The PDK used here is ASAP7 with modified .lib files: the timing, capacitance and power values were changed, while the .lef, .gds and wire RC files are unchanged. All results below are for the modified .lib, and differ from what the original PDK gives.

## src/rtl/fwlight_btn_ctrl_pkg.sv

```systemverilog
// Shared definitions for the flowing-light button controller: debounce FSM
// encoding and board-rate timing defaults.
package fwlight_btn_ctrl_pkg;

    typedef enum logic [1:0] {
        IDLE         = 2'd0,
        PRESS_WAIT   = 2'd1,
        PRESSED      = 2'd2,
        RELEASE_WAIT = 2'd3
    } btn_state_e;

    localparam int DEBOUNCE_CYCLES_DEF   = 2000000;    // 20 ms at 100 MHz
    localparam int LONG_PRESS_CYCLES_DEF = 100000000;  // 1 s at 100 MHz
    localparam int CNT_W_DEF             = 27;

endpackage

```

## src/rtl/fwlight_btn_ctrl_debounce.sv

```systemverilog
// One push-button: 2-FF synchroniser, debounce FSM and long-press detector.
// Emits registered one-cycle press and long_press pulses.
module btn_debounce
    import fwlight_btn_ctrl_pkg::*;
#(
    parameter int DEBOUNCE_CYCLES   = DEBOUNCE_CYCLES_DEF,
    parameter int LONG_PRESS_CYCLES = LONG_PRESS_CYCLES_DEF,
    parameter int CNT_W             = CNT_W_DEF
) (
    input  logic clk,
    input  logic reset,
    input  logic btn,
    output logic press,
    output logic long_press
);

    localparam logic [CNT_W-1:0] DB_LAST = CNT_W'(DEBOUNCE_CYCLES - 1);
    localparam logic [CNT_W-1:0] LP_LAST = CNT_W'(LONG_PRESS_CYCLES - 1);

    logic             s_meta, s;
    btn_state_e       state, state_nxt;
    logic [CNT_W-1:0] cnt, cnt_nxt;
    logic [CNT_W-1:0] hold_cnt, hold_nxt;
    logic             long_fired, fired_nxt;
    logic             press_nxt, long_nxt;

    always_ff @(posedge clk) begin
        if (reset) begin
            s_meta     <= 1'b0;
            s          <= 1'b0;
            state      <= IDLE;
            cnt        <= '0;
            hold_cnt   <= '0;
            long_fired <= 1'b0;
            press      <= 1'b0;
            long_press <= 1'b0;
        end else begin
            s_meta     <= btn;
            s          <= s_meta;
            state      <= state_nxt;
            cnt        <= cnt_nxt;
            hold_cnt   <= hold_nxt;
            long_fired <= fired_nxt;
            press      <= press_nxt;
            long_press <= long_nxt;
        end
    end

    always_comb begin
        state_nxt = state;
        cnt_nxt   = cnt + 1'b1;
        hold_nxt  = hold_cnt;
        fired_nxt = long_fired;
        press_nxt = 1'b0;
        long_nxt  = 1'b0;
        case (state)
            IDLE: begin
                cnt_nxt   = '0;
                hold_nxt  = '0;
                fired_nxt = 1'b0;
                if (s) state_nxt = PRESS_WAIT;
            end
            PRESS_WAIT: begin
                if (!s) begin
                    state_nxt = IDLE;
                    cnt_nxt   = '0;
                end else if (cnt == DB_LAST) begin
                    state_nxt = PRESSED;
                    cnt_nxt   = '0;
                    press_nxt = 1'b1;
                end
            end
            PRESSED: begin
                cnt_nxt = '0;
                if (!s) begin
                    state_nxt = RELEASE_WAIT;
                end else begin
                    if (hold_cnt != LP_LAST) hold_nxt = hold_cnt + 1'b1;
                    // long fires on the cycle the saturated value is reached, once per press
                    if (hold_nxt == LP_LAST && !long_fired) begin
                        long_nxt  = 1'b1;
                        fired_nxt = 1'b1;
                    end
                end
            end
            RELEASE_WAIT: begin
                if (s) begin
                    state_nxt = PRESSED;
                    cnt_nxt   = '0;
                end else if (cnt == DB_LAST) begin
                    state_nxt = IDLE;
                    cnt_nxt   = '0;
                    hold_nxt  = '0;
                    fired_nxt = 1'b0;
                end
            end
            default: begin
                state_nxt = IDLE;
                cnt_nxt   = '0;
            end
        endcase
    end

endmodule

```

## src/rtl/fwlight_btn_ctrl.sv

```systemverilog
// Button front end for the flowing-light block: turns debounced en/dir
// button events into en/direction levels and a one-cycle restart pulse.
module fwlight_btn_ctrl
    import fwlight_btn_ctrl_pkg::*;
#(
    parameter int DEBOUNCE_CYCLES   = DEBOUNCE_CYCLES_DEF,
    parameter int LONG_PRESS_CYCLES = LONG_PRESS_CYCLES_DEF,
    parameter int CNT_W             = CNT_W_DEF
) (
    input  logic clk,
    input  logic reset,
    input  logic btn_en,
    input  logic btn_dir,
    output logic en,
    output logic direction,
    output logic restart
);

    logic en_press, en_long;
    logic dir_press, dir_long_unused;  // dir long-press has no function

    btn_debounce #(
        .DEBOUNCE_CYCLES  (DEBOUNCE_CYCLES),
        .LONG_PRESS_CYCLES(LONG_PRESS_CYCLES),
        .CNT_W            (CNT_W)
    ) u_en (
        .clk       (clk),
        .reset     (reset),
        .btn       (btn_en),
        .press     (en_press),
        .long_press(en_long)
    );

    btn_debounce #(
        .DEBOUNCE_CYCLES  (DEBOUNCE_CYCLES),
        .LONG_PRESS_CYCLES(LONG_PRESS_CYCLES),
        .CNT_W            (CNT_W)
    ) u_dir (
        .clk       (clk),
        .reset     (reset),
        .btn       (btn_dir),
        .press     (dir_press),
        .long_press(dir_long_unused)
    );

    always_ff @(posedge clk) begin
        if (reset) begin
            en        <= 1'b1;
            direction <= 1'b1;
            restart   <= 1'b0;
        end else begin
            restart <= en_long;
            if (dir_press) direction <= ~direction;
            // a long press forces the light back on, overriding any toggle
            if (en_long)       en <= 1'b1;
            else if (en_press) en <= ~en;
        end
    end

endmodule

```

## config.mk

```make
export PLATFORM = asap7
export DESIGN_NAME = fwlight_btn_ctrl
export DESIGN_NICKNAME = d
export VERILOG_FILES = /design/src/rtl/fwlight_btn_ctrl_pkg.sv /design/src/rtl/fwlight_btn_ctrl_debounce.sv /design/src/rtl/fwlight_btn_ctrl.sv
export SDC_FILE = /design/constraint.sdc
export NUM_CORES = 1
export LEC_CHECK = 0
export ABC_AREA = 1
export BC_NLDM_LIB_FILES = /design/modified/asap7sc7p5t_AO_RVT_FF_nldm_211120.lib /design/modified/asap7sc7p5t_INVBUF_RVT_FF_nldm_220122.lib /design/modified/asap7sc7p5t_OA_RVT_FF_nldm_211120.lib /design/modified/asap7sc7p5t_SIMPLE_RVT_FF_nldm_211120.lib /design/modified/asap7sc7p5t_SEQ_RVT_FF_nldm_220123.lib
export BUFFER_PORTS_ARGS = -buffer_cell BUFx2_ASAP7_75t_R
export CAP_MARGIN = 20
export CORE_AREA = 3 3 21.6 21.8
export CORNER = BC
export DETAILED_ROUTE_END_ITERATION = 10
export DIE_AREA = 0 0 24.6 24.8
export PLACE_DENSITY_LB_ADDON = 0.12
export SLEW_MARGIN = 20
export SYNTH_ARGS = -nofsm -noshare
export SYNTH_HDL_FRONTEND = slang
export SYNTH_SLANG_ARGS = --single-unit
```

## constraint.sdc

```tcl
# times in ps, capacitances in fF
create_clock -name clk -period 570 [get_ports clk]
set_clock_uncertainty 15 [all_clocks]
set_input_delay 28.5 -clock clk [delete_from_list [all_inputs] [get_ports clk]]
set_output_delay 28.5 -clock clk [all_outputs]
set_load 2 [all_outputs]
```

## asap7_excerpts/config.mk

```make
# Excerpt of asap7/config.mk
# A value set with ?= is a default, which the design's own settings replace.
export DONT_USE_CELLS          = *x1p*_ASAP7* *xp*_ASAP7*
export DONT_USE_CELLS          += SDF* ICG*
export IO_PLACER_H             ?= M4
export IO_PLACER_V             ?= M5
export PLACE_DENSITY ?= 0.60
export MIN_ROUTING_LAYER       ?= M2
export MIN_CLK_ROUTING_LAYER   ?= M4
export MAX_ROUTING_LAYER       ?= M7
```

## asap7_excerpts/tech.lef

```lef
# Excerpt of asap7/lef/asap7_tech_1x_201209.lef
LAYER M1
  TYPE ROUTING ;
  DIRECTION VERTICAL ;
  PITCH 0.036 ;
  WIDTH 0.018 ;
END M1
LAYER M2
  TYPE ROUTING ;
  DIRECTION HORIZONTAL ;
  WIDTH 0.018 ;
  PITCH 0.045 0.036 ;
END M2
LAYER M3
  TYPE ROUTING ;
  DIRECTION VERTICAL ;
  PITCH 0.036 ;
  WIDTH 0.018 ;
END M3
LAYER M4
  TYPE ROUTING ;
  DIRECTION HORIZONTAL ;
  PITCH 0.048 ;
  WIDTH 0.024 ;
END M4
LAYER M5
  TYPE ROUTING ;
  DIRECTION VERTICAL ;
  PITCH 0.048 ;
  WIDTH 0.024 ;
END M5
LAYER M6
  TYPE ROUTING ;
  DIRECTION HORIZONTAL ;
  PITCH 0.064 ;
  WIDTH 0.032 ;
END M6
LAYER M7
  TYPE ROUTING ;
  DIRECTION VERTICAL ;
  PITCH 0.064 ;
  WIDTH 0.032 ;
  TYPE ROUTING ;
  DIRECTION VERTICAL ;
END M7
# Excerpt of asap7/lef/asap7sc7p5t_28_R_1x_220121a.lef
SITE asap7sc7p5t
  CLASS CORE ;
  SIZE 0.054 BY 0.270 ;
END asap7sc7p5t
```

## asap7_excerpts/setRC.tcl

```tcl
# Excerpt of asap7/setRC.tcl
# kohm/um and fF/um, for estimates until the routed wires are extracted.
set_layer_rc -layer M2 -resistance 4.62311E-02 -capacitance 1.84542E-01
set_layer_rc -layer M3 -resistance 3.63251E-02 -capacitance 1.53955E-01
set_layer_rc -layer M4 -resistance 2.03083E-02 -capacitance 1.89434E-01
set_layer_rc -layer M5 -resistance 1.93005E-02 -capacitance 1.71593E-01
set_layer_rc -layer M6 -resistance 1.18619E-02 -capacitance 1.76146E-01
set_layer_rc -layer M7 -resistance 1.25311E-02 -capacitance 1.47030E-01
set_wire_rc -signal -resistance 3.23151E-02 -capacitance 1.73323E-01
set_wire_rc -clock -resistance 5.13971E-02 -capacitance 1.44549E-01
```

## asap7_excerpts/modified/cells.lib

```liberty
/* Modified .lib (not the original ASAP7 values) */
/* An excerpt, not the whole library; the values are the modified ones that the flow read. It holds,
   for a selection of cell families, the type with the most total area after synthesis of run 1. It
   also covers part of the worst setup path after synthesis of run 1. Some of that path's arcs have
   their delay table, with only the index points near the path's slews and loads. Further tables are
   examples, with their first few index points only. All files have the units and conditions of the
   first. Everything else is left out. */
/* /design/modified/asap7sc7p5t_AO_RVT_FF_nldm_211120.lib (modified) */
library (asap7sc7p5t_AO_RVT_FF_nldm_211120) {
  delay_model : table_lookup;
  capacitive_load_unit (1,ff);
  leakage_power_unit : "1pW";
  time_unit : "1ps";
  voltage_unit : "1V";
  nom_voltage : 0.77;
  lu_table_template (delay_template_7x7_x1) {
    variable_1 : input_net_transition;
    variable_2 : total_output_net_capacitance;
  }
  cell (AOI211x1_ASAP7_75t_R) {
    area : 0.17496;
    leakage_power () {
      value : 62.7474;
    }
    pin (Y) {
      direction : output;
      function : "(!A1 * !B * !C) + (!A2 * !B * !C)";
      timing () {
        related_pin : "A1";
        timing_sense : negative_unate;
        timing_type : combinational;
        cell_rise (delay_template_7x7_x1) {
          index_1 ("5, 10");
          index_2 ("0.72, 1.44, 2.88");
          values ( \
            "12.8997, 16.592, 23.9045", \
            "14.3077, 18.017, 25.3413" \
          );
        }
      }
    }
    pin (A1) {
      direction : input;
      capacitance : 0.622724;
      rise_capacitance : 0.616828;
      fall_capacitance : 0.622724;
    }
    pin (A2) {
      direction : input;
      capacitance : 0.67796;
      rise_capacitance : 0.667207;
      fall_capacitance : 0.67796;
    }
    pin (B) {
      direction : input;
      capacitance : 0.66305;
      rise_capacitance : 0.651958;
      fall_capacitance : 0.66305;
    }
    pin (C) {
      direction : input;
      capacitance : 0.720582;
      rise_capacitance : 0.720582;
      fall_capacitance : 0.71946;
    }
  }
}
/* /design/modified/asap7sc7p5t_INVBUF_RVT_FF_nldm_220122.lib (modified) */
library (asap7sc7p5t_INVBUF_RVT_FF_nldm_211120) {
  lu_table_template (delay_template_7x7_x1) {
    variable_1 : input_net_transition;
    variable_2 : total_output_net_capacitance;
  }
  cell (BUFx2_ASAP7_75t_R) {
    area : 0.0729;
    leakage_power () {
      value : 64.3642;
    }
    pin (Y) {
      direction : output;
      function : "A";
      timing () {
        related_pin : "A";
        timing_sense : positive_unate;
        timing_type : combinational;
        cell_rise (delay_template_7x7_x1) {
          index_1 ("5, 10");
          index_2 ("1.44, 2.88");
          values ( \
            "11.678, 13.7827", \
            "13.0813, 15.1805" \
          );
        }
      }
    }
    pin (A) {
      direction : input;
      capacitance : 0.444322;
      rise_capacitance : 0.444322;
      fall_capacitance : 0.444064;
    }
  }
  cell (INVx1_ASAP7_75t_R) {
    area : 0.04374;
    leakage_power () {
      value : 24.4622;
    }
    pin (Y) {
      direction : output;
      function : "!A";
      timing () {
        related_pin : "A";
        timing_sense : negative_unate;
        timing_type : combinational;
        cell_rise (delay_template_7x7_x1) {
          index_1 ("5, 10, 20");
          index_2 ("0.72, 1.44, 2.88");
          values ( \
            "5.76583, 7.9582, 12.2512", \
            "7.40664, 9.8251, 14.0988", \
            "9.7287, 12.9412, 18.0032" \
          );
        }
      }
    }
    pin (A) {
      direction : input;
      capacitance : 0.690553;
      rise_capacitance : 0.690515;
      fall_capacitance : 0.690553;
    }
  }
}
/* /design/modified/asap7sc7p5t_OA_RVT_FF_nldm_211120.lib (modified) */
library (asap7sc7p5t_OA_RVT_FF_nldm_211120) {
  lu_table_template (delay_template_7x7_x1) {
    variable_1 : input_net_transition;
    variable_2 : total_output_net_capacitance;
  }
  cell (OAI21x1_ASAP7_75t_R) {
    area : 0.11664;
    leakage_power () {
      value : 118.131;
    }
    pin (Y) {
      direction : output;
      function : "(!A1 * !A2) + (!B)";
      timing () {
        related_pin : "A1";
        timing_sense : negative_unate;
        timing_type : combinational;
        cell_rise (delay_template_7x7_x1) {
          index_1 ("5, 10, 20");
          index_2 ("0.72, 1.44, 2.88");
          values ( \
            "8.46275, 10.5894, 14.7042", \
            "10.1338, 12.2271, 16.3544", \
            "12.9225, 15.5117, 19.9328" \
          );
        }
      }
    }
    pin (A1) {
      direction : input;
      capacitance : 0.879839;
      rise_capacitance : 0.879839;
      fall_capacitance : 0.869693;
    }
    pin (A2) {
      direction : input;
      capacitance : 0.766033;
      rise_capacitance : 0.765103;
      fall_capacitance : 0.766033;
    }
    pin (B) {
      direction : input;
      capacitance : 0.979012;
      rise_capacitance : 0.978572;
      fall_capacitance : 0.979012;
    }
  }
}
/* /design/modified/asap7sc7p5t_SIMPLE_RVT_FF_nldm_211120.lib (modified) */
library (asap7sc7p5t_SIMPLE_RVT_FF_nldm_250407) {
  lu_table_template (delay_template_7x7) {
    variable_1 : input_net_transition;
    variable_2 : total_output_net_capacitance;
  }
  power_lut_template (power_template_7x7) {
    variable_1 : input_transition_time;
    variable_2 : total_output_net_capacitance;
  }
  cell (AND2x2_ASAP7_75t_R) {
    area : 0.08748;
    pin (Y) {
      direction : output;
      function : "(A * B)";
      timing () {
        related_pin : "A";
        timing_sense : positive_unate;
        timing_type : combinational;
        cell_fall (delay_template_7x7) {
          index_1 ("5, 10, 20");
          index_2 ("1.44, 2.88");
          values ( \
            "16.1199, 18.5792", \
            "17.9739, 20.4332", \
            "21.5991, 24.0597" \
          );
        }
      }
    }
    pin (A) {
      direction : input;
      capacitance : 0.407179;
      rise_capacitance : 0.407179;
      fall_capacitance : 0.39905;
    }
    pin (B) {
      direction : input;
      capacitance : 0.415448;
      rise_capacitance : 0.41482;
      fall_capacitance : 0.415448;
    }
  }
  cell (AND3x1_ASAP7_75t_R) {
    area : 0.08748;
    cell_leakage_power : 68.3512;
    leakage_power () {
      value : 68.3512;
    }
    pin (Y) {
      direction : output;
      function : "(A * B * C)";
    }
    pin (A) {
      direction : input;
      capacitance : 0.470392;
      rise_capacitance : 0.469744;
      fall_capacitance : 0.470392;
    }
    pin (B) {
      direction : input;
      capacitance : 0.440962;
      rise_capacitance : 0.440962;
      fall_capacitance : 0.432919;
    }
    pin (C) {
      direction : input;
      capacitance : 0.4647;
      rise_capacitance : 0.4647;
      fall_capacitance : 0.456104;
    }
  }
  cell (NAND2x1_ASAP7_75t_R) {
    area : 0.08748;
    cell_leakage_power : 119.757;
    leakage_power () {
      value : 119.757;
    }
    pin (Y) {
      direction : output;
      function : "(!A) + (!B)";
      internal_power () {
        related_pin : "B";
        rise_power (power_template_7x7) {
          index_1 ("5, 10");
          index_2 ("0.72, 1.44, 2.88");
          values ( \
            "0.32633, 0.356784, 0.384649", \
            "0.297632, 0.324054, 0.354787" \
          );
        }
      }
    }
    pin (A) {
      direction : input;
      capacitance : 0.712127;
      rise_capacitance : 0.712127;
      fall_capacitance : 0.689905;
    }
    pin (B) {
      direction : input;
      capacitance : 0.713163;
      rise_capacitance : 0.7121;
      fall_capacitance : 0.713163;
    }
  }
  cell (NAND2x2_ASAP7_75t_R) {
    area : 0.1458;
    pin (Y) {
      direction : output;
      function : "(!A) + (!B)";
      timing () {
        related_pin : "B";
        timing_sense : negative_unate;
        timing_type : combinational;
        cell_rise (delay_template_7x7) {
          index_1 ("10, 20, 40");
          index_2 ("1.44, 2.88, 5.76, 11.52");
          values ( \
            "7.13067, 9.03771, 12.6464, 19.654", \
            "9.15327, 11.6683, 15.6762, 22.707", \
            "12.1236, 15.3927, 20.6535, 28.8941" \
          );
        }
      }
    }
    pin (A) {
      direction : input;
      capacitance : 1.3854;
      rise_capacitance : 1.3854;
      fall_capacitance : 1.34389;
    }
    pin (B) {
      direction : input;
      capacitance : 1.46636;
      rise_capacitance : 1.46385;
      fall_capacitance : 1.46636;
    }
  }
  cell (NAND3x2_ASAP7_75t_R) {
    area : 0.2916;
    pin (Y) {
      direction : output;
      function : "(!A) + (!B) + (!C)";
      timing () {
        related_pin : "A";
        timing_sense : negative_unate;
        timing_type : combinational;
        cell_rise (delay_template_7x7) {
          index_1 ("5, 10, 20");
          index_2 ("1.44, 2.88, 5.76");
          values ( \
            "6.6528, 8.61908, 12.3215", \
            "8.08637, 10.0182, 13.7377", \
            "10.3423, 12.7688, 16.7048" \
          );
        }
      }
    }
    pin (A) {
      direction : input;
      capacitance : 1.90813;
      rise_capacitance : 1.90143;
      fall_capacitance : 1.90813;
    }
    pin (B) {
      direction : input;
      capacitance : 1.86182;
      rise_capacitance : 1.86182;
      fall_capacitance : 1.80257;
    }
    pin (C) {
      direction : input;
      capacitance : 1.72742;
      rise_capacitance : 1.72742;
      fall_capacitance : 1.66322;
    }
  }
  cell (NOR2x1_ASAP7_75t_R) {
    area : 0.08748;
    cell_leakage_power : 39.9094;
    leakage_power () {
      value : 39.9094;
    }
    pin (Y) {
      direction : output;
      function : "(!A * !B)";
      timing () {
        related_pin : "A";
        timing_sense : negative_unate;
        timing_type : combinational;
        cell_fall (delay_template_7x7) {
          index_1 ("5, 10, 20, 40");
          index_2 ("1.44, 2.88");
          values ( \
            "6.91322, 9.63358", \
            "8.11851, 10.8551", \
            "10.3117, 13.3383", \
            "13.3255, 17.2588" \
          );
        }
      }
      internal_power () {
        related_pin : "B";
        rise_power (power_template_7x7) {
          index_1 ("5, 10");
          index_2 ("0.72, 1.44");
          values ( \
            "0.594433, 0.60817", \
            "0.579159, 0.590551" \
          );
        }
      }
    }
    pin (A) {
      direction : input;
      capacitance : 0.860658;
      rise_capacitance : 0.831673;
      fall_capacitance : 0.860658;
    }
    pin (B) {
      direction : input;
      capacitance : 0.87231;
      rise_capacitance : 0.87231;
      fall_capacitance : 0.870762;
    }
  }
  cell (NOR2x2_ASAP7_75t_R) {
    area : 0.1458;
    pin (Y) {
      direction : output;
      function : "(!A * !B)";
      timing () {
        related_pin : "A";
        timing_sense : negative_unate;
        timing_type : combinational;
        cell_rise (delay_template_7x7) {
          index_1 ("5, 10");
          index_2 ("1.44, 2.88");
          values ( \
            "5.39546, 6.91874", \
            "6.34488, 7.92117" \
          );
        }
      }
      timing () {
        related_pin : "B";
        timing_sense : negative_unate;
        timing_type : combinational;
        cell_fall (delay_template_7x7) {
          index_1 ("5, 10, 20, 40");
          index_2 ("1.44, 2.88, 5.76");
          values ( \
            "4.63582, 6.08933, 8.84215", \
            "5.69358, 7.25752, 10.0423", \
            "7.05864, 9.12687, 12.44", \
            "8.88505, 11.5736, 15.905" \
          );
        }
      }
    }
    pin (A) {
      direction : input;
      capacitance : 1.66556;
      rise_capacitance : 1.61064;
      fall_capacitance : 1.66556;
    }
    pin (B) {
      direction : input;
      capacitance : 1.759;
      rise_capacitance : 1.759;
      fall_capacitance : 1.75566;
    }
  }
  cell (OR4x1_ASAP7_75t_R) {
    area : 0.10206;
    cell_leakage_power : 50.5347;
    leakage_power () {
      value : 50.5347;
    }
    pin (Y) {
      direction : output;
      function : "(A) + (B) + (C) + (D)";
      timing () {
        related_pin : "A";
        timing_sense : positive_unate;
        timing_type : combinational;
        cell_rise (delay_template_7x7) {
          index_1 ("5, 10");
          index_2 ("0.72, 1.44");
          values ( \
            "8.9615, 10.8118", \
            "10.2419, 12.0945" \
          );
        }
      }
    }
    pin (A) {
      direction : input;
      capacitance : 0.499267;
      rise_capacitance : 0.499267;
      fall_capacitance : 0.498089;
    }
    pin (B) {
      direction : input;
      capacitance : 0.46637;
      rise_capacitance : 0.457629;
      fall_capacitance : 0.46637;
    }
    pin (C) {
      direction : input;
      capacitance : 0.465374;
      rise_capacitance : 0.455746;
      fall_capacitance : 0.465374;
    }
    pin (D) {
      direction : input;
      capacitance : 0.479137;
      rise_capacitance : 0.468669;
      fall_capacitance : 0.479137;
    }
  }
  cell (XOR2x2_ASAP7_75t_R) {
    area : 0.16038;
    cell_leakage_power : 208.19;
    leakage_power () {
      value : 208.19;
    }
    pin (Y) {
      direction : output;
      function : "(A * !B) + (!A * B)";
      timing () {
        related_pin : "A";
        timing_sense : non_unate;
        timing_type : combinational;
        cell_rise (delay_template_7x7) {
          index_1 ("5, 10, 20");
          index_2 ("1.44, 2.88");
          values ( \
            "27.9304, 31.0563", \
            "29.7045, 32.8354", \
            "32.7901, 35.9236" \
          );
        }
      }
    }
    pin (A) {
      direction : input;
      capacitance : 0.677162;
      rise_capacitance : 0.624729;
      fall_capacitance : 0.677162;
    }
    pin (B) {
      direction : input;
      capacitance : 0.735583;
      rise_capacitance : 0.735583;
      fall_capacitance : 0.731136;
    }
  }
}
/* /design/modified/asap7sc7p5t_SEQ_RVT_FF_nldm_220123.lib (modified) */
library (asap7sc7p5t_SEQ_RVT_FF_nldm_220123) {
  lu_table_template (delay_template_7x7) {
    variable_1 : input_net_transition;
    variable_2 : total_output_net_capacitance;
  }
  power_lut_template (passive_power_template_7x1) {
    variable_1 : input_transition_time;
  }
  cell (DFFHQNx1_ASAP7_75t_R) {
    area : 0.2916;
    leakage_power () {
      value : 218.512;
    }
    pin (QN) {
      direction : output;
      function : "IQN";
      timing () {
        related_pin : "CLK";
        timing_sense : non_unate;
        timing_type : rising_edge;
        cell_rise (delay_template_7x7) {
          index_1 ("5, 10, 20");
          index_2 ("1.44, 2.88");
          values ( \
            "31.1524, 35.7276", \
            "32.4402, 37.0206", \
            "34.629, 39.2034" \
          );
        }
      }
    }
    pin (CLK) {
      direction : input;
      capacitance : 0.464589;
      rise_capacitance : 0.46053;
      fall_capacitance : 0.464589;
      internal_power () {
        when : "(!D * !QN)";
        fall_power (passive_power_template_7x1) {
          index_1 ("5, 10, 20");
          values ( \
            "0.693441, 0.687844, 0.682862" \
          );
        }
      }
    }
    pin (D) {
      direction : input;
      capacitance : 0.553001;
      rise_capacitance : 0.553001;
      fall_capacitance : 0.551138;
    }
    ff (IQN,IQNN) {
      clocked_on : "CLK";
      next_state : "!D";
    }
  }
}
```

(results with the modified .lib)
After elaboration in Yosys (flattened, before gate mapping)
Cells that the tools add are included.
{"block": "classes", "n_reduce_logical": 15, "mux": 37, "n_bitwise": 7, "add_sub_neg": 3, "n_eq_ne": 22}
{"cell": "$mux 27", "count": 12}
{"cell": "$pmux 27 s3", "count": 3}
{"cell": "$add 27x1->27 const B", "count": 3}
{"cell": "$eq 27x21->1 const B", "count": 2}
{"cell": "$eq 27x27->1 const B", "count": 1}
{"cell": "$ne 27x27->1 const B", "count": 1}
{"cell": "$mux 2", "count": 12}
{"cell": "$pmux 2 s4", "count": 2}
{"cell": "$reduce_and 4->1", "count": 3}
{"cell": "$ne 2x1->1 const B", "count": 5}
{"cell": "$reduce_or 3->1", "count": 3}
{"cell": "$eq 2x2->1 const B", "count": 4}
{"cell": "$mux 1", "count": 7}
{"cell": "$not 1->1", "count": 7}
{"cell": "$ne 2x2->1 const B", "count": 3}
{"cell": "$ne 3x1->1 const B", "count": 2}
{"cell": "$ne 3x3->1 const B", "count": 2}
{"cell": "$reduce_or 2->1", "count": 3}
{"cell": "$reduce_and 5->1", "count": 1}
{"cell": "$eq 2x1->1 const B", "count": 2}
{"cell": "$logic_not 2->1", "count": 2}
{"cell": "$pmux 1 s3", "count": 1}
{"cell": "$reduce_bool 3->1", "count": 1}
{"cell": "$logic_and 1x1->1", "count": 1}
{"cell": "$logic_not 1->1", "count": 1}
{"block": "word_totals", "in_bits": 4, "output_inout_bits": 3, "word_cells": 100, "reg_bits": 96}

Depth between registers and ports, before layout
Gate-level depths: netlist of run 1.
{"block": "depth", "ltp_word": 9, "depth_mapped": 14, "ltp_nobuf": 14}

Cells and area by module
A second synthesis of run 1 with hierarchy kept.
{"block": "unflattened", "hier_cells": 1027, "hier_area_um2": 123.901}
{"module": "btn_debounce (u_en)", "cells_per_inst": 520, "n_inst": 1, "area_per_inst_um2": 61.280, "seq_area_each_um2": 17.788}
{"module": "btn_debounce (u_dir)", "cells_per_inst": 490, "n_inst": 1, "area_per_inst_um2": 60.478, "seq_area_each_um2": 17.788}
{"module": "fwlight_btn_ctrl", "cells_per_inst": 17, "n_inst": 1, "area_per_inst_um2": 2.143, "seq_area_each_um2": 0.875}

Worst setup path after synthesis of run 1
OpenSTA, ideal clock, no wires.
{"block": "synth_path", "path_type": "register -> register", "from": "reg u_dir.cnt[0]", "to": "reg u_dir.cnt[26]", "setup_ps": 12.7, "slack_ps": 375.6, "required_ps": 542.3, "path_stages_with_launch": 14, "n_path_buf": 0, "arrival_time_ps": 166.7, "synth_period_minus_slack_ps": 194.4, "cell_sequence": "DFFHQNx1 NOR2x1 NAND2x2 NOR2x2 NAND3x2 NOR2x1 NAND2x1 NOR2x2 NAND2x2 NOR2x2 NAND2x2 NOR2x2 AND2x2 NOR2x2"}
{"block": "synth_between", "elab_chain_len": 4, "elab_cells_between_ends": 6, "cone_classes": "add/sub (1); eq/ne (1); mux (4)"}
{"element": "start: declaration", "line": "fwlight_btn_ctrl_debounce.sv:22", "rtl": "logic [CNT_W-1:0] cnt, cnt_nxt;"}
{"element": "start signal: assignment", "line": "fwlight_btn_ctrl_debounce.sv:41", "rtl": "cnt <= cnt_nxt;"}
{"element": "$add 27x1->27 or $eq 27x21->1 (tied branches)", "line": "fwlight_btn_ctrl_debounce.sv:51, fwlight_btn_ctrl_debounce.sv:67, fwlight_btn_ctrl_debounce.sv:90"}
{"element": "$mux 27 *", "line": "fwlight_btn_ctrl_debounce.sv:67, fwlight_btn_ctrl_debounce.sv:90"}
{"element": "$mux 27, on equally long branches", "line": "fwlight_btn_ctrl_debounce.sv:64, fwlight_btn_ctrl_debounce.sv:87"}
{"element": "$pmux 27 s3 *", "line": "fwlight_btn_ctrl_debounce.sv:56", "rtl": "case (state)"}
Every way passes the cells marked *; elsewhere a longest branch is shown, timed or not.
A chain may end at the register's enable or synchronous reset.

Worst setup path in the final report of run 1
{"block": "layout_path", "from": "reg u_en.cnt[22]", "to": "reg u_en.hold_cnt[17]"}
{"block": "layout_between", "elab_chain_len": 3}
{"element": "start: declaration", "line": "fwlight_btn_ctrl_debounce.sv:22"}
{"element": "start signal: assignment", "line": "fwlight_btn_ctrl_debounce.sv:41"}
{"element": "$eq 27x21->1", "line": "fwlight_btn_ctrl_debounce.sv:90", "rtl": "end else if (cnt == DB_LAST) begin"}
{"element": "$ne 2x1->1 (no source line)"}
{"element": "$reduce_and 4->1 (no source line)"}
{"element": "end signal: assignment", "line": "fwlight_btn_ctrl_debounce.sv:42", "rtl": "hold_cnt <= hold_nxt;"}
{"element": "end: declaration", "line": "fwlight_btn_ctrl_debounce.sv:23", "rtl": "logic [CNT_W-1:0] hold_cnt, hold_nxt;"}
Every way passes these cells.

Cells and area after synthesis of run 1, for the excerpt's cell types
{"cell": "DFFHQNx1", "count": 96, "area_um2": 27.994}
{"cell": "NOR2x1", "count": 138, "area_um2": 12.072}
{"cell": "NAND2x1", "count": 78, "area_um2": 6.823}
{"cell": "INVx1", "count": 98, "area_um2": 4.287}
{"cell": "XOR2x2", "count": 18, "area_um2": 2.887}
{"cell": "OAI21x1", "count": 23, "area_um2": 2.683}
{"cell": "NOR2x2", "count": 18, "area_um2": 2.624}
{"cell": "AND3x1", "count": 24, "area_um2": 2.100}
{"cell": "AND2x2", "count": 18, "area_um2": 1.575}
{"cell": "AOI211x1", "count": 9, "area_um2": 1.575}
{"cell": "NAND2x2", "count": 10, "area_um2": 1.458}
{"cell": "OR4x1", "count": 9, "area_um2": 0.919}
{"cell": "BUFx2", "count": 12, "area_um2": 0.875}
{"cell": "NAND3x2", "count": 1, "area_um2": 0.292}
{"cell": "types not in the excerpt (24)", "count": 131, "area_um2": 16.913}
{"cell": "all cells", "count": 683, "area_um2": 85.074}

Slew, load and delay along the worst setup path after synthesis of run 1
OpenSTA, ideal clock, no wires.
{"block": "synth_launch", "path_type": "register -> register", "launch_clk_at_ps": 0.0}
{"cell": "DFFHQNx1", "arc": "CLK -> QN", "edge_in_out": "rise -> rise", "input_transition_ps": 0.0, "load_fF": 1.98, "cell_delay_ps": 31.6}
{"cell": "NOR2x1", "arc": "A -> Y", "edge_in_out": "rise -> fall", "input_transition_ps": 17.3, "load_fF": 2.14, "cell_delay_ps": 11.2}
{"cell": "NAND2x2", "arc": "B -> Y", "edge_in_out": "fall -> rise", "input_transition_ps": 13.3, "load_fF": 2.45, "cell_delay_ps": 9.3}
{"cell": "NOR2x2", "arc": "B -> Y", "edge_in_out": "rise -> fall", "input_transition_ps": 12.0, "load_fF": 3.00, "cell_delay_ps": 7.8}
{"cell": "NAND3x2", "arc": "A -> Y", "edge_in_out": "fall -> rise", "input_transition_ps": 11.4, "load_fF": 3.16, "cell_delay_ps": 10.8}
{"cell": "NOR2x1", "arc": "B -> Y", "edge_in_out": "rise -> fall", "input_transition_ps": 18.6, "load_fF": 1.39, "cell_delay_ps": 8.6}
{"cell": "NAND2x1", "arc": "B -> Y", "edge_in_out": "fall -> rise", "input_transition_ps": 10.6, "load_fF": 2.17, "cell_delay_ps": 10.9}
{"cell": "NOR2x2", "arc": "B -> Y", "edge_in_out": "rise -> fall", "input_transition_ps": 16.7, "load_fF": 3.94, "cell_delay_ps": 9.7}
{"cell": "NAND2x2", "arc": "B -> Y", "edge_in_out": "fall -> rise", "input_transition_ps": 13.7, "load_fF": 3.32, "cell_delay_ps": 10.6}
{"cell": "NOR2x2", "arc": "B -> Y", "edge_in_out": "rise -> fall", "input_transition_ps": 14.3, "load_fF": 3.81, "cell_delay_ps": 9.0}
{"cell": "NAND2x2", "arc": "B -> Y", "edge_in_out": "fall -> rise", "input_transition_ps": 11.8, "load_fF": 7.39, "cell_delay_ps": 15.2}
{"cell": "NOR2x2", "arc": "B -> Y", "edge_in_out": "rise -> fall", "input_transition_ps": 25.1, "load_fF": 2.27, "cell_delay_ps": 8.8}
{"cell": "AND2x2", "arc": "A -> Y", "edge_in_out": "fall -> fall", "input_transition_ps": 9.7, "load_fF": 1.67, "cell_delay_ps": 18.2}
{"cell": "NOR2x2", "arc": "A -> Y", "edge_in_out": "fall -> rise", "input_transition_ps": 8.5, "load_fF": 0.55, "cell_delay_ps": 5.1}
{"block": "synth_capture", "arrival_time_ps": 166.7, "required_ps": 542.3, "slack_ps": 375.6}

(results with the modified .lib)
==> results of run 1 <==
kinds of logic after synthesis:
kind of cell / count (synthesis)
xor+xnor: 23
flops: 96
compound gates: 83
buf+inv: 125
simple gates: 356
critical path: stages (launching register included):
cell and delay (ps):
DFFHQNx1 44, NAND2x2 13, NOR2x1 7, NAND2x1 8
NOR3x1 10, NAND3x1 16, NAND2x2 25, NOR2x2 19
NOR2x2 20, AOI21x1 19, OA21x2 20
routing by layer:
metal  up-vias  part of all wire  GRT usage  routed length, um
M7           -                 0          0                  0
M6           0                 0          0                  0
M5           0             0.014    0.00711                 22
M4          22             0.041     0.0115                 63
M3          91              0.49     0.0635                750
M2        2764              0.45     0.0695                694
M1        2156                 -          -                  -
power by group through the flow:
stage | clock network (mW) | logic, mW | registers, mW
CTS | 0.149 | 0.0663 | 0.262
detailed placement | 0 | 0.0649 | 0.271
global placement | 0 | 0.0648 | 0.271
global route | 0.155 | 0.0697 | 0.262
floorplan | 0 | 0.0633 | 0.270
finish | 0.142 | 0.0657 | 0.261
sequential cells by signal, summed over array words and instances (netlist names):
register,count
u_dir.cnt,27
u_en.cnt,27
u_en.hold_cnt,27
u_dir.state,2
u_en.state,2
direction,1
en,1
restart,1
u_dir.press,1
u_dir.s,1
u_dir.s_meta,1
u_en.long_fired,1
u_en.long_press,1
u_en.press,1
u_en.s,1
u_en.s_meta,1
synthesized netlist by cell type (3+ instances only):
cell and count:
NOR2x1 138, INVx1 98, DFFHQNx1 96, NAND2x1 78, NOR3x1 27, AND3x1 24, OAI21x1 23, AND2x2 18
NOR2x2 18, XOR2x2 18, OA21x2 17, NAND3x1 15, BUFx2 12, AO21x1 11, AOI21x1 10, NAND2x2 10
AOI211x1 9, OR4x1 9, INVx2 7, OR5x1 7, OA211x2 5, OR2x2 5, AND5x1 3, BUFx3 3
BUFx6f 3, XNOR2x2 3
cell type report:
type	count	area [um^2]	area share
flip-flops and latches	96	28.0	0.312
inverters	106	4.80	0.0534
repair buffers	14	1.02	0.0114
clock buffers	10	1.04	0.0115
clock inverters	6	0.496	0.00552
multi-input cells	462	50.4	0.562
well taps	136	3.97	0.0442
repair_timing:
action	in CTS	in global routing
hold buffers	8	0
hold endpoints to repair	7	0
endpoints found under the setup margin	0	0
setup buffers	0	0
worst paths after layout:
| path | startpoint | to | slack, ps | cells after the start |
|---|---|---|---|---|
| worst min register to register | u_en.s_meta$_SDFF_PP0_ | u_en.s$_SDFF_PP0_ | 11 | 1 |
| worst max register to register | u_en.cnt[22]$_SDFF_PP0_ | u_en.hold_cnt[17]$_SDFFE_PP0P_ | 337 | 10 |
| worst min-delay path | reset | u_en.press$_SDFF_PP0_ | 7 | 4 |
| worst max-delay path | u_en.cnt[22]$_SDFF_PP0_ | u_en.hold_cnt[17]$_SDFFE_PP0P_ | 337 | 10 |
==> flow_metrics.py, run 1 <==
metrics = {
    "global_route": {
        "grt_max_degree": 24,
        "grt_pass1_vias": 5009,
        "gr-usage-all-layers": 0.0314,
        "grt_pass1_wl_um": 2470,
        "overflow": 0,
    },
    "layout": {
        "layout.nets": 693,
        "fin_area_um2": 89.8,
        "syn_to_final_growth_pct": 5.50,
        "utilization": 0.263,
        "final_common_cell": "NOR2x1",
        "nFillCells": 1488,
        "layout-drive-gt1-share": 0.197,
        "stdcell_count": 830,
        "antennaDiodeCount": 0,
        "final_cell_mix": "NOR2x1 (138), INVx1 (98), DFFHQNx1 (96), NAND2x1 (78), NOR3x1 (27)",
    },
    "drt": {
        "routed_wl_um": 1530,
        "drcViolationCount": 0,
        "ant_nets": 0,
        "drtPass1Iterations": 4,
        "drt-initial-drc-count": 22,
        "wl_per_cell_um": 1.84,
        "vias_per_cell": 6.06,
        "vias": 5033,
    },
    "sta": {
        "slew_viol_final": 0,
        "setup_viol": 0,
        "rsz0062_at_grt": "false",
        "hold_viol": 0,
        "worst_pin_slew_ps": 72.3,
        "fin_ws_ps": 337,
        "timing.slew.headroom": 0.774,
        "finalCriticalPeriod_ps": 233,
        "finalSetupTns_ps": 0,
        "fmax_ghz": 4.29,
        "fin_hold_ws_ps": 7.30,
        "fin_crit_sh": 0.409,
    },
    "cts": {
        "cts_tree": "done",
        "clock_path_buffers": 2,
        "clkTransAtPathRegs_ps": 20,
        "cts_root_buffer": "BUFx4",
        "clk_latency_ps": 46,
        "clock-sinks": 96,
        "cts_resized": 0,
        "h-tree-depth": 3,
        "cts_made_buffers": 9,
    },
    "yosys": {
        "syn_inst": 683,
        "synth_simple_gate_area_frac": 0.433,
        "netlist.area_leader.share": 0.329,
        "yosys.area_share.adder": 0,
        "synth_cell_type_count": 38,
        "synth-compound-area-share": 0.116,
        "synth_comb_area_leader": "simple AND/OR/NAND/NOR gates",
        "ys_seq_area_frac": 0.329,
        "syn_area_um2": 85.1,
        "syn_avg_cell_area_um2": 0.125,
        "yosys_warnings": 1,
        "yosys.area.top_type": "DFFHQNx1",
        "synthTopCellsByArea": "DFFHQNx1 (33%), NOR2x1 (14%), NAND2x1 (8.0%)",
        "async_flop_share": 0,
        "ys_ff_latch": 96,
        "syn_nets": 687,
        "synth-xor-area-share": 0.0437,
        "ys.flop_type": "DFFHQNx1",
    },
    "placement": {
        "dpl-instance-area_um2": 87.6,
        "placedCellCount": 806,
        "dp_slack_ps": 337,
        "hpwl_um": 1180,
        "port_buffers": 6,
        "place.gp.congestion": 0.541,
    },
    "power": {
        "p_clk_frac": 0.303,
        "worst_ir_drop_vdd_mv": 1.09,
        "p_sw_frac": 0.287,
        "seq_power_share": 0.557,
        "p_total_mw": 0.470,
        "p_switching_mw": 0.135,
        "internal-power_mw": 0.335,
        "pwr-share-comb": 0.140,
        "power_leakage_nw": 62.0,
        "power_density_mw_per_mm2": 5230,
    },
    "min_path": {
        "worst_hold_path_type": "input pin to flip-flop",
    },
    "worst_setup_path": {
        "critPathKind": "flip-flop to flip-flop",
        "critPathArrivalTime_ps": 256,
        "cp_max_fo": 23,
        "start_kind": "flip-flop",
        "crit_path_end_kind": "flip-flop",
        "worstPathRequired_ps": 593,
    },
    "job": {
        "drv_cap": 0,
    },
    "floorplan": {
        "pin_count": 7,
        "chipWidth_um": 24.6,
        "core-area_um2": 341,
        "chipHeight_um": 24.8,
        "core.rowCount": 68,
        "start_util": 0.249,
        "dieArea_um2": 610,
    },
    "run_status": {
        "status": "complete, no violations",
    },
}
(Power assumes the default switching activity.)
==> run 2, diff against run 1 <==
==> constraint.sdc (replaced) <==
# times in ps, capacitances in fF
create_clock -name clk -period 205 [get_ports clk]
set_clock_uncertainty 15 [all_clocks]
set_input_delay 10.25 -clock clk [delete_from_list [all_inputs] [get_ports clk]]
set_output_delay 10.25 -clock clk [all_outputs]
set_load 2 [all_outputs]
(results with the modified .lib)
==> run 2 against run 1 <==
Global-route usage up 0.17 points. Critical endpoint is now u_en.cnt[22]$_SDFF_PP0_. Flip-flop and latch count is the same. Critical path type unchanged. Combinational power rose to 3.5 times the previous value.
==> flow_metrics.py, run 2 (synthesis results as in run 1) <==
metrics = {
    "cts": {
        "clock_path_buffers": 2,
        "cts_root_buffer": "BUFx4",
        "h-tree-depth": 3,
        "clk_latency_ps": 47,
        "clkTransAtPathRegs_ps": 21,
        "clock-sinks": 96,
        "cts_made_buffers": 9,
        "cts_tree": "done",
    },
    "sta": {
        "finalCriticalPeriod_ps": 196,
        "finalSetupTns_ps": 0,
        "hold_viol": 0,
        "fin_crit_sh": 0.956,
        "worst_pin_slew_ps": 54.0,
        "setup_viol": 0,
        "timing.slew.headroom": 0.831,
        "fmax_ghz": 5.10,
        "fin_ws_ps": 9.01,
        "slew_viol_final": 0,
    },
    "worst_setup_path": {
        "worstPathRequired_ps": 229,
        "critPathArrivalTime_ps": 220,
        "cp_max_fo": 6,
        "critPathKind": "flip-flop to flip-flop",
        "crit_path_end_kind": "flip-flop",
        "start_kind": "flip-flop",
    },
    "floorplan": {
        "core-area_um2": 341,
        "start_util": 0.249,
        "pin_count": 7,
        "chipHeight_um": 24.8,
        "core.rowCount": 68,
        "dieArea_um2": 610,
        "chipWidth_um": 24.6,
    },
    "layout": {
        "syn_to_final_growth_pct": 11.3,
        "utilization": 0.278,
        "layout-drive-gt1-share": 0.258,
        "stdcell_count": 885,
        "final_common_cell": "NOR2x1",
        "largest_registers": "u_dir.cnt (27), u_en.cnt (27), u_en.hold_cnt (27)",
        "antennaDiodeCount": 0,
        "final_cell_mix": "NOR2x1 (138), INVx1 (98), DFFHQNx1 (96), NAND2x1 (77), BUFx3 (50)",
        "layout.nets": 748,
    },
    "placement": {
        "placedCellCount": 850,
        "dp_slack_ps": 4.94,
        "port_buffers": 6,
        "hpwl_um": 1270,
        "place.gp.congestion": 0.545,
    },
    "drt": {
        "wl_m3_um": 801,
        "wl_per_cell_um": 1.84,
        "drtPass1Iterations": 4,
        "m4_length_um": 58,
        "vias": 5282,
        "drcViolationCount": 0,
        "drt-initial-drc-count": 76,
        "wl_m2_um": 743,
        "vias_per_cell": 5.97,
        "ant_nets": 0,
        "routed_wl_um": 1630,
    },
    "job": {
        "drv_cap": 0,
    },
    "run_status": {
        "status": "complete, no violations",
    },
    "global_route": {
        "gr-usage-all-layers": 0.0331,
        "overflow": 0,
        "grt_pass1_vias": 5179,
        "grt_max_degree": 19,
        "grt_pass1_wl_um": 2590,
    },
    "min_path": {
        "worst_hold_path_type": "input pin to flip-flop",
    },
    "power": {
        "worst_ir_drop_vdd_mv": 4.50,
        "power_density_mw_per_mm2": 14300,
        "p_total_mw": 1.36,
        "power_leakage_nw": 67.3,
    },
}
[run 2: repair_timing]
item,4_1_cts,5_1_grt
setup endpoints to repair,0,2
resized for setup,0,3
hold buffers,12,0
setup buffers,0,7
endpoints found under the hold margin,20,0
[run 2: worst max-delay path: stages (launching register included)]
cell and delay, ps:
DFFHQNx1 37, NOR2x1 10, NAND2x2 14, NOR3x2 11, INVx3 10, NOR2x2 8
NAND2x2 13, NOR3x2 11, NAND2x2 13, NOR2x2 11, INVx3 9, OAI21x1 8
AOI21x1 13
[run 2: area by class of cell]
cell class,instances,area [um^2]
Fill cell,1567,246
Multi-Input combinational cell,462,50.5
Sequential cell,96,28.0
Timing Repair Buffer,69,5.83
Inverter,106,4.83
Tap cell,136,3.97
Clock buffer,9,0.919
Clock inverter,7,0.642
[run 2: path summary, 6_finish.rpt]
kind	startpoint	to	slack, ps	cells past startpoint
max	u_en.cnt[0]$_SDFF_PP0_	u_en.cnt[22]$_SDFF_PP0_	9	12
min	reset	u_en.press$_SDFF_PP0_	2	6
max reg2reg	u_en.cnt[0]$_SDFF_PP0_	u_en.cnt[22]$_SDFF_PP0_	9	12
min reg2reg	u_en.s_meta$_SDFF_PP0_	u_en.s$_SDFF_PP0_	10	1
[run 2: metrics by stage]
step | hold slack, ps | instance area (um^2)
4_1_cts | 0.398 | 94.0
6_report | 2.23 | 94.7
5_1_grt | 0.431 | 94.7
3_3_place_gp | 10.9 | 91.5
3_5_place_dp | 10.8 | 91.5
2_1_floorplan | -0.297 | 85.1
[run 2: metal layers]
metal | global-route usage | part of all wire
M7 | 0 | 0
M6 | 0 | 0
M5 | 0.00692 | 0.014
M4 | 0.0122 | 0.036
M3 | 0.0669 | 0.49
M2 | 0.0739 | 0.46
[run 2: report_power, final]
part           internal (mW)  total [mW]  switching, mW
clock network          0.141       0.407          0.266
logic                  0.115       0.233          0.117
registers              0.702       0.719         0.0170
total                  0.958        1.36          0.400
==> run 3, diff against run 2 <==
--- a/config.mk
+++ b/config.mk
@@ -5,14 +5,13 @@
 export SDC_FILE = /design/constraint.sdc
 export NUM_CORES = 1
 export LEC_CHECK = 0
-export ABC_AREA = 1
 export BC_NLDM_LIB_FILES = /design/modified/asap7sc7p5t_AO_RVT_FF_nldm_211120.lib /design/modified/asap7sc7p5t_INVBUF_RVT_FF_nldm_220122.lib /design/modified/asap7sc7p5t_OA_RVT_FF_nldm_211120.lib /design/modified/asap7sc7p5t_SIMPLE_RVT_FF_nldm_211120.lib /design/modified/asap7sc7p5t_SEQ_RVT_FF_nldm_220123.lib
 export BUFFER_PORTS_ARGS = -buffer_cell BUFx2_ASAP7_75t_R
 export CAP_MARGIN = 20
-export CORE_AREA = 3 3 21.6 21.8
+export CORE_AREA = 3 3 20.4 20.6
 export CORNER = BC
 export DETAILED_ROUTE_END_ITERATION = 10
-export DIE_AREA = 0 0 24.6 24.8
+export DIE_AREA = 0 0 23.4 23.6
 export PLACE_DENSITY_LB_ADDON = 0.12
 export SLEW_MARGIN = 20
 export SYNTH_ARGS = -nofsm -noshare
(results with the modified .lib)
==> run 3 against run 2 <==
Synthesized area down 13%. Clock power shrank 2%. Sequential power decreased by 5.3%. The run now ends with setup timing unresolved. Largest power group unchanged. Register-to-register slack got worse by 27 ps. Final area about the same. Total power shrank 12%. First-iteration DRC count fell by 36%.
==> flow_metrics.py, run 3 <==
metrics = {
    "layout": {
        "multi_input_area_um2": 41.8,
        "stdcell_count": 865,
        "nFillCells": 1401,
        "largest_registers": "u_dir.cnt (27), u_en.cnt (27), u_en.hold_cnt (27)",
        "final_cell_mix": "BUFx3 (141), DFFHQNx1 (96), AND3x1 (51), NAND2x1 (51), INVx1 (40)",
        "antennaDiodeCount": 0,
        "utilization": 0.316,
        "layout.nets": 736,
        "area.sequential_um2": 28.0,
        "final_common_cell": "BUFx3",
        "layout-drive-gt1-share": 0.433,
        "syn_to_final_growth_pct": 28.0,
    },
    "cts": {
        "cts_tree": "done",
        "clock_path_buffers": 2,
        "clkTransAtPathRegs_ps": 20,
        "cts_root_buffer": "BUFx4",
        "cts_made_buffers": 9,
        "clk_latency_ps": 45,
        "clock-sinks": 96,
        "h-tree-depth": 3,
    },
    "global_route": {
        "grt_max_degree": 17,
        "grt_pass1_vias": 5381,
        "gr-usage-all-layers": 0.0359,
        "overflow": 0,
        "grt_pass1_wl_um": 2620,
    },
    "yosys": {
        "syn_nets": 575,
        "ys.flop_type": "DFFHQNx1",
        "ys_seq_area_frac": 0.378,
        "synth-xor-area-share": 0.0433,
        "syn_avg_cell_area_um2": 0.130,
        "yosys.area_share.adder": 0,
        "synth-compound-area-share": 0.136,
        "synthTopCellsByCount": "DFFHQNx1 (96), AND3x1 (52), NAND2x1 (51)",
        "ys_ff_latch": 96,
        "syn_area_um2": 74.0,
        "synth_most_common_cell": "DFFHQNx1",
        "syn_inst": 571,
        "yosys_warnings": 1,
        "synth_cell_type_count": 41,
        "synth_comb_area_leader": "simple AND/OR/NAND/NOR gates",
        "netlist.area_leader.share": 0.378,
        "yosys.area.top_type": "DFFHQNx1",
        "synthTopCellsByArea": "DFFHQNx1 (38%), AND3x1 (6.1%), NAND2x1 (6.0%)",
        "synth_simple_gate_area_frac": 0.373,
        "async_flop_share": 0,
    },
    "power": {
        "worst_ir_drop_vdd_mv": 3.85,
        "power_density_mw_per_mm2": 12600,
        "power_leakage_nw": 76.3,
        "p_total_mw": 1.19,
    },
    "sta": {
        "finalSetupTns_ps": -123,
        "timing.slew.headroom": 0.842,
        "fin_ws_ps": -17.6,
        "finalCriticalPeriod_ps": 223,
        "slew_viol_final": 0,
        "fin_crit_sh": 1.09,
        "setup_viol": 22,
        "rsz0062_at_grt": "true",
        "fin_hold_ws_ps": 5.99,
        "fmax_ghz": 4.49,
        "hold_viol": 0,
        "worst_pin_slew_ps": 50.5,
    },
    "worst_setup_path": {
        "cp_max_fo": 3,
        "path_cells": "OR5x1 > OR5x1 > XNOR2x2 > AND5x1 > AND4x2 > AND4x1",
        "critPathKind": "flip-flop to flip-flop",
        "worst_path_largest_cell_delay_ps": 35,
        "endpoint": "u_en.long_press$_SDFF_PP0_",
        "worstSetupStartpoint": "u_en.hold_cnt[12]$_SDFFE_PP0P_",
        "start_kind": "flip-flop",
        "crit_path_end_kind": "flip-flop",
        "critPathArrivalTime_ps": 245,
        "worstPathRequired_ps": 227,
        "r2r_start": "u_en.hold_cnt[12]$_SDFFE_PP0P_",
        "r2r_end": "u_en.long_press$_SDFF_PP0_",
        "r2r_setup_slack_ps": -18,
        "slowest_stage": "OR5x1",
        "r2r_cells": 6,
        "cpMostUsedCell": "OR5x1",
    },
    "floorplan": {
        "chipWidth_um": 23.4,
        "start_util": 0.247,
        "pin_count": 7,
        "core.rowCount": 64,
        "chipHeight_um": 23.6,
        "dieArea_um2": 552,
        "core-area_um2": 300,
    },
    "placement": {
        "hpwl_um": 1220,
        "placedCellCount": 808,
        "place.gp.congestion": 0.545,
        "port_buffers": 6,
    },
    "min_path": {
        "worst_hold_path_type": "input pin to flip-flop",
    },
    "drt": {
        "wl_m3_um": 809,
        "vias": 5616,
        "ant_nets": 0,
        "drtPass1Iterations": 3,
        "vias_per_cell": 6.49,
        "wl_per_cell_um": 1.91,
        "m4_length_um": 73,
        "drt-initial-drc-count": 49,
        "routed_wl_um": 1650,
        "drcViolationCount": 0,
        "wl_m2_um": 744,
    },
    "job": {
        "drv_cap": 0,
    },
    "run_status": {
        "status": "finished with violations",
        "failed_checks": "setup timing",
    },
}
[run 3: cell count changes after synthesis, moves of 10 or more]
cell and delta:
AND3x1 +28, AND4x1 +18, BUFx2 +10, INVx1 -57, NAND2x1 -27, NAND2x2 -10
NAND3x1 -12, NOR2x1 -119, NOR2x2 -18, NOR3x1 -24, OR2x2 +26, OR3x1 +36
OR4x1 +12
[run 3: cell type report]
class                   instances  share of cell area
repair buffers                187               0.188
flip-flops and latches         96               0.296
well taps                     128              0.0394
clock buffers                  12              0.0134
inverters                      41              0.0191
clock inverters                 4             0.00339
multi-input cells             397               0.441
[run 3: per-stage QoR]
| stage | worst slack (ps) | area (um^2) |
|---|---|---|
| 3_3_place_gp | -22.9 | 87.6 |
| 3_5_place_dp | -22.3 | 87.6 |
| 4_1_cts | -17.7 | 92.1 |
| 6_report | -17.6 | 94.7 |
| 2_1_floorplan | -42.9 | 74.7 |
| 5_1_grt | -22.3 | 94.7 |
[run 3: how the worst min path moves through the flow]
stage / from / endpoint / slack (ps) / cells after the start
after floorplan: btn_dir / u_dir.s_meta$_SDFF_PP0_ / -0.3 / 1
after global placement: reset / u_en.s$_SDFF_PP0_ / 8 / 2
after detailed placement: reset / u_en.s$_SDFF_PP0_ / 8 / 2
after CTS: btn_en / u_en.s_meta$_SDFF_PP0_ / 3 / 6
after global routing: btn_dir / u_dir.s_meta$_SDFF_PP0_ / 4 / 6
final: btn_dir / u_dir.s_meta$_SDFF_PP0_ / 6 / 6
[run 3: critical path, delay by kind of cell, from the launching register on]
kind / cells / cell delay [ps]
xor+xnor: 1 / 27
simple gates: 5 / 140
flops: 1 / 32
[run 3: what timing repair did]
item	in CTS	in global routing
setup endpoints to repair	25	47
gates resized for setup	18	20
endpoints found under the hold margin	15	0
hold buffers	14	0
setup buffers	9	20
cloned	0	1
pin swaps	37	38
[run 3: layer usage]
layer / global-route usage / vias to the layer above / part of all wire
M3: 0.0719 / 161 / 0.49
M5: 0.00830 / 0 / 0.015
M2: 0.0833 / 3094 / 0.45
M4: 0.00939 / 22 / 0.044
M7: 0 / - / 0
M1: - / 2339 / -
M6: 0 / 0 / 0
[run 3: logic make-up after synthesis]
family          after synthesis
flops                        96
compound gates               87
buf+inv                      78
xor+xnor                     20
simple gates                290
[run 3: power breakdown]
part	leakage, nW	internal [mW]	switching [mW]	total [mW]
logic	52.6	0.0683	0.0399	0.108
registers	22.8	0.677	0.00394	0.681
clock network	0.871	0.162	0.238	0.400
total	76.3	0.908	0.282	1.19
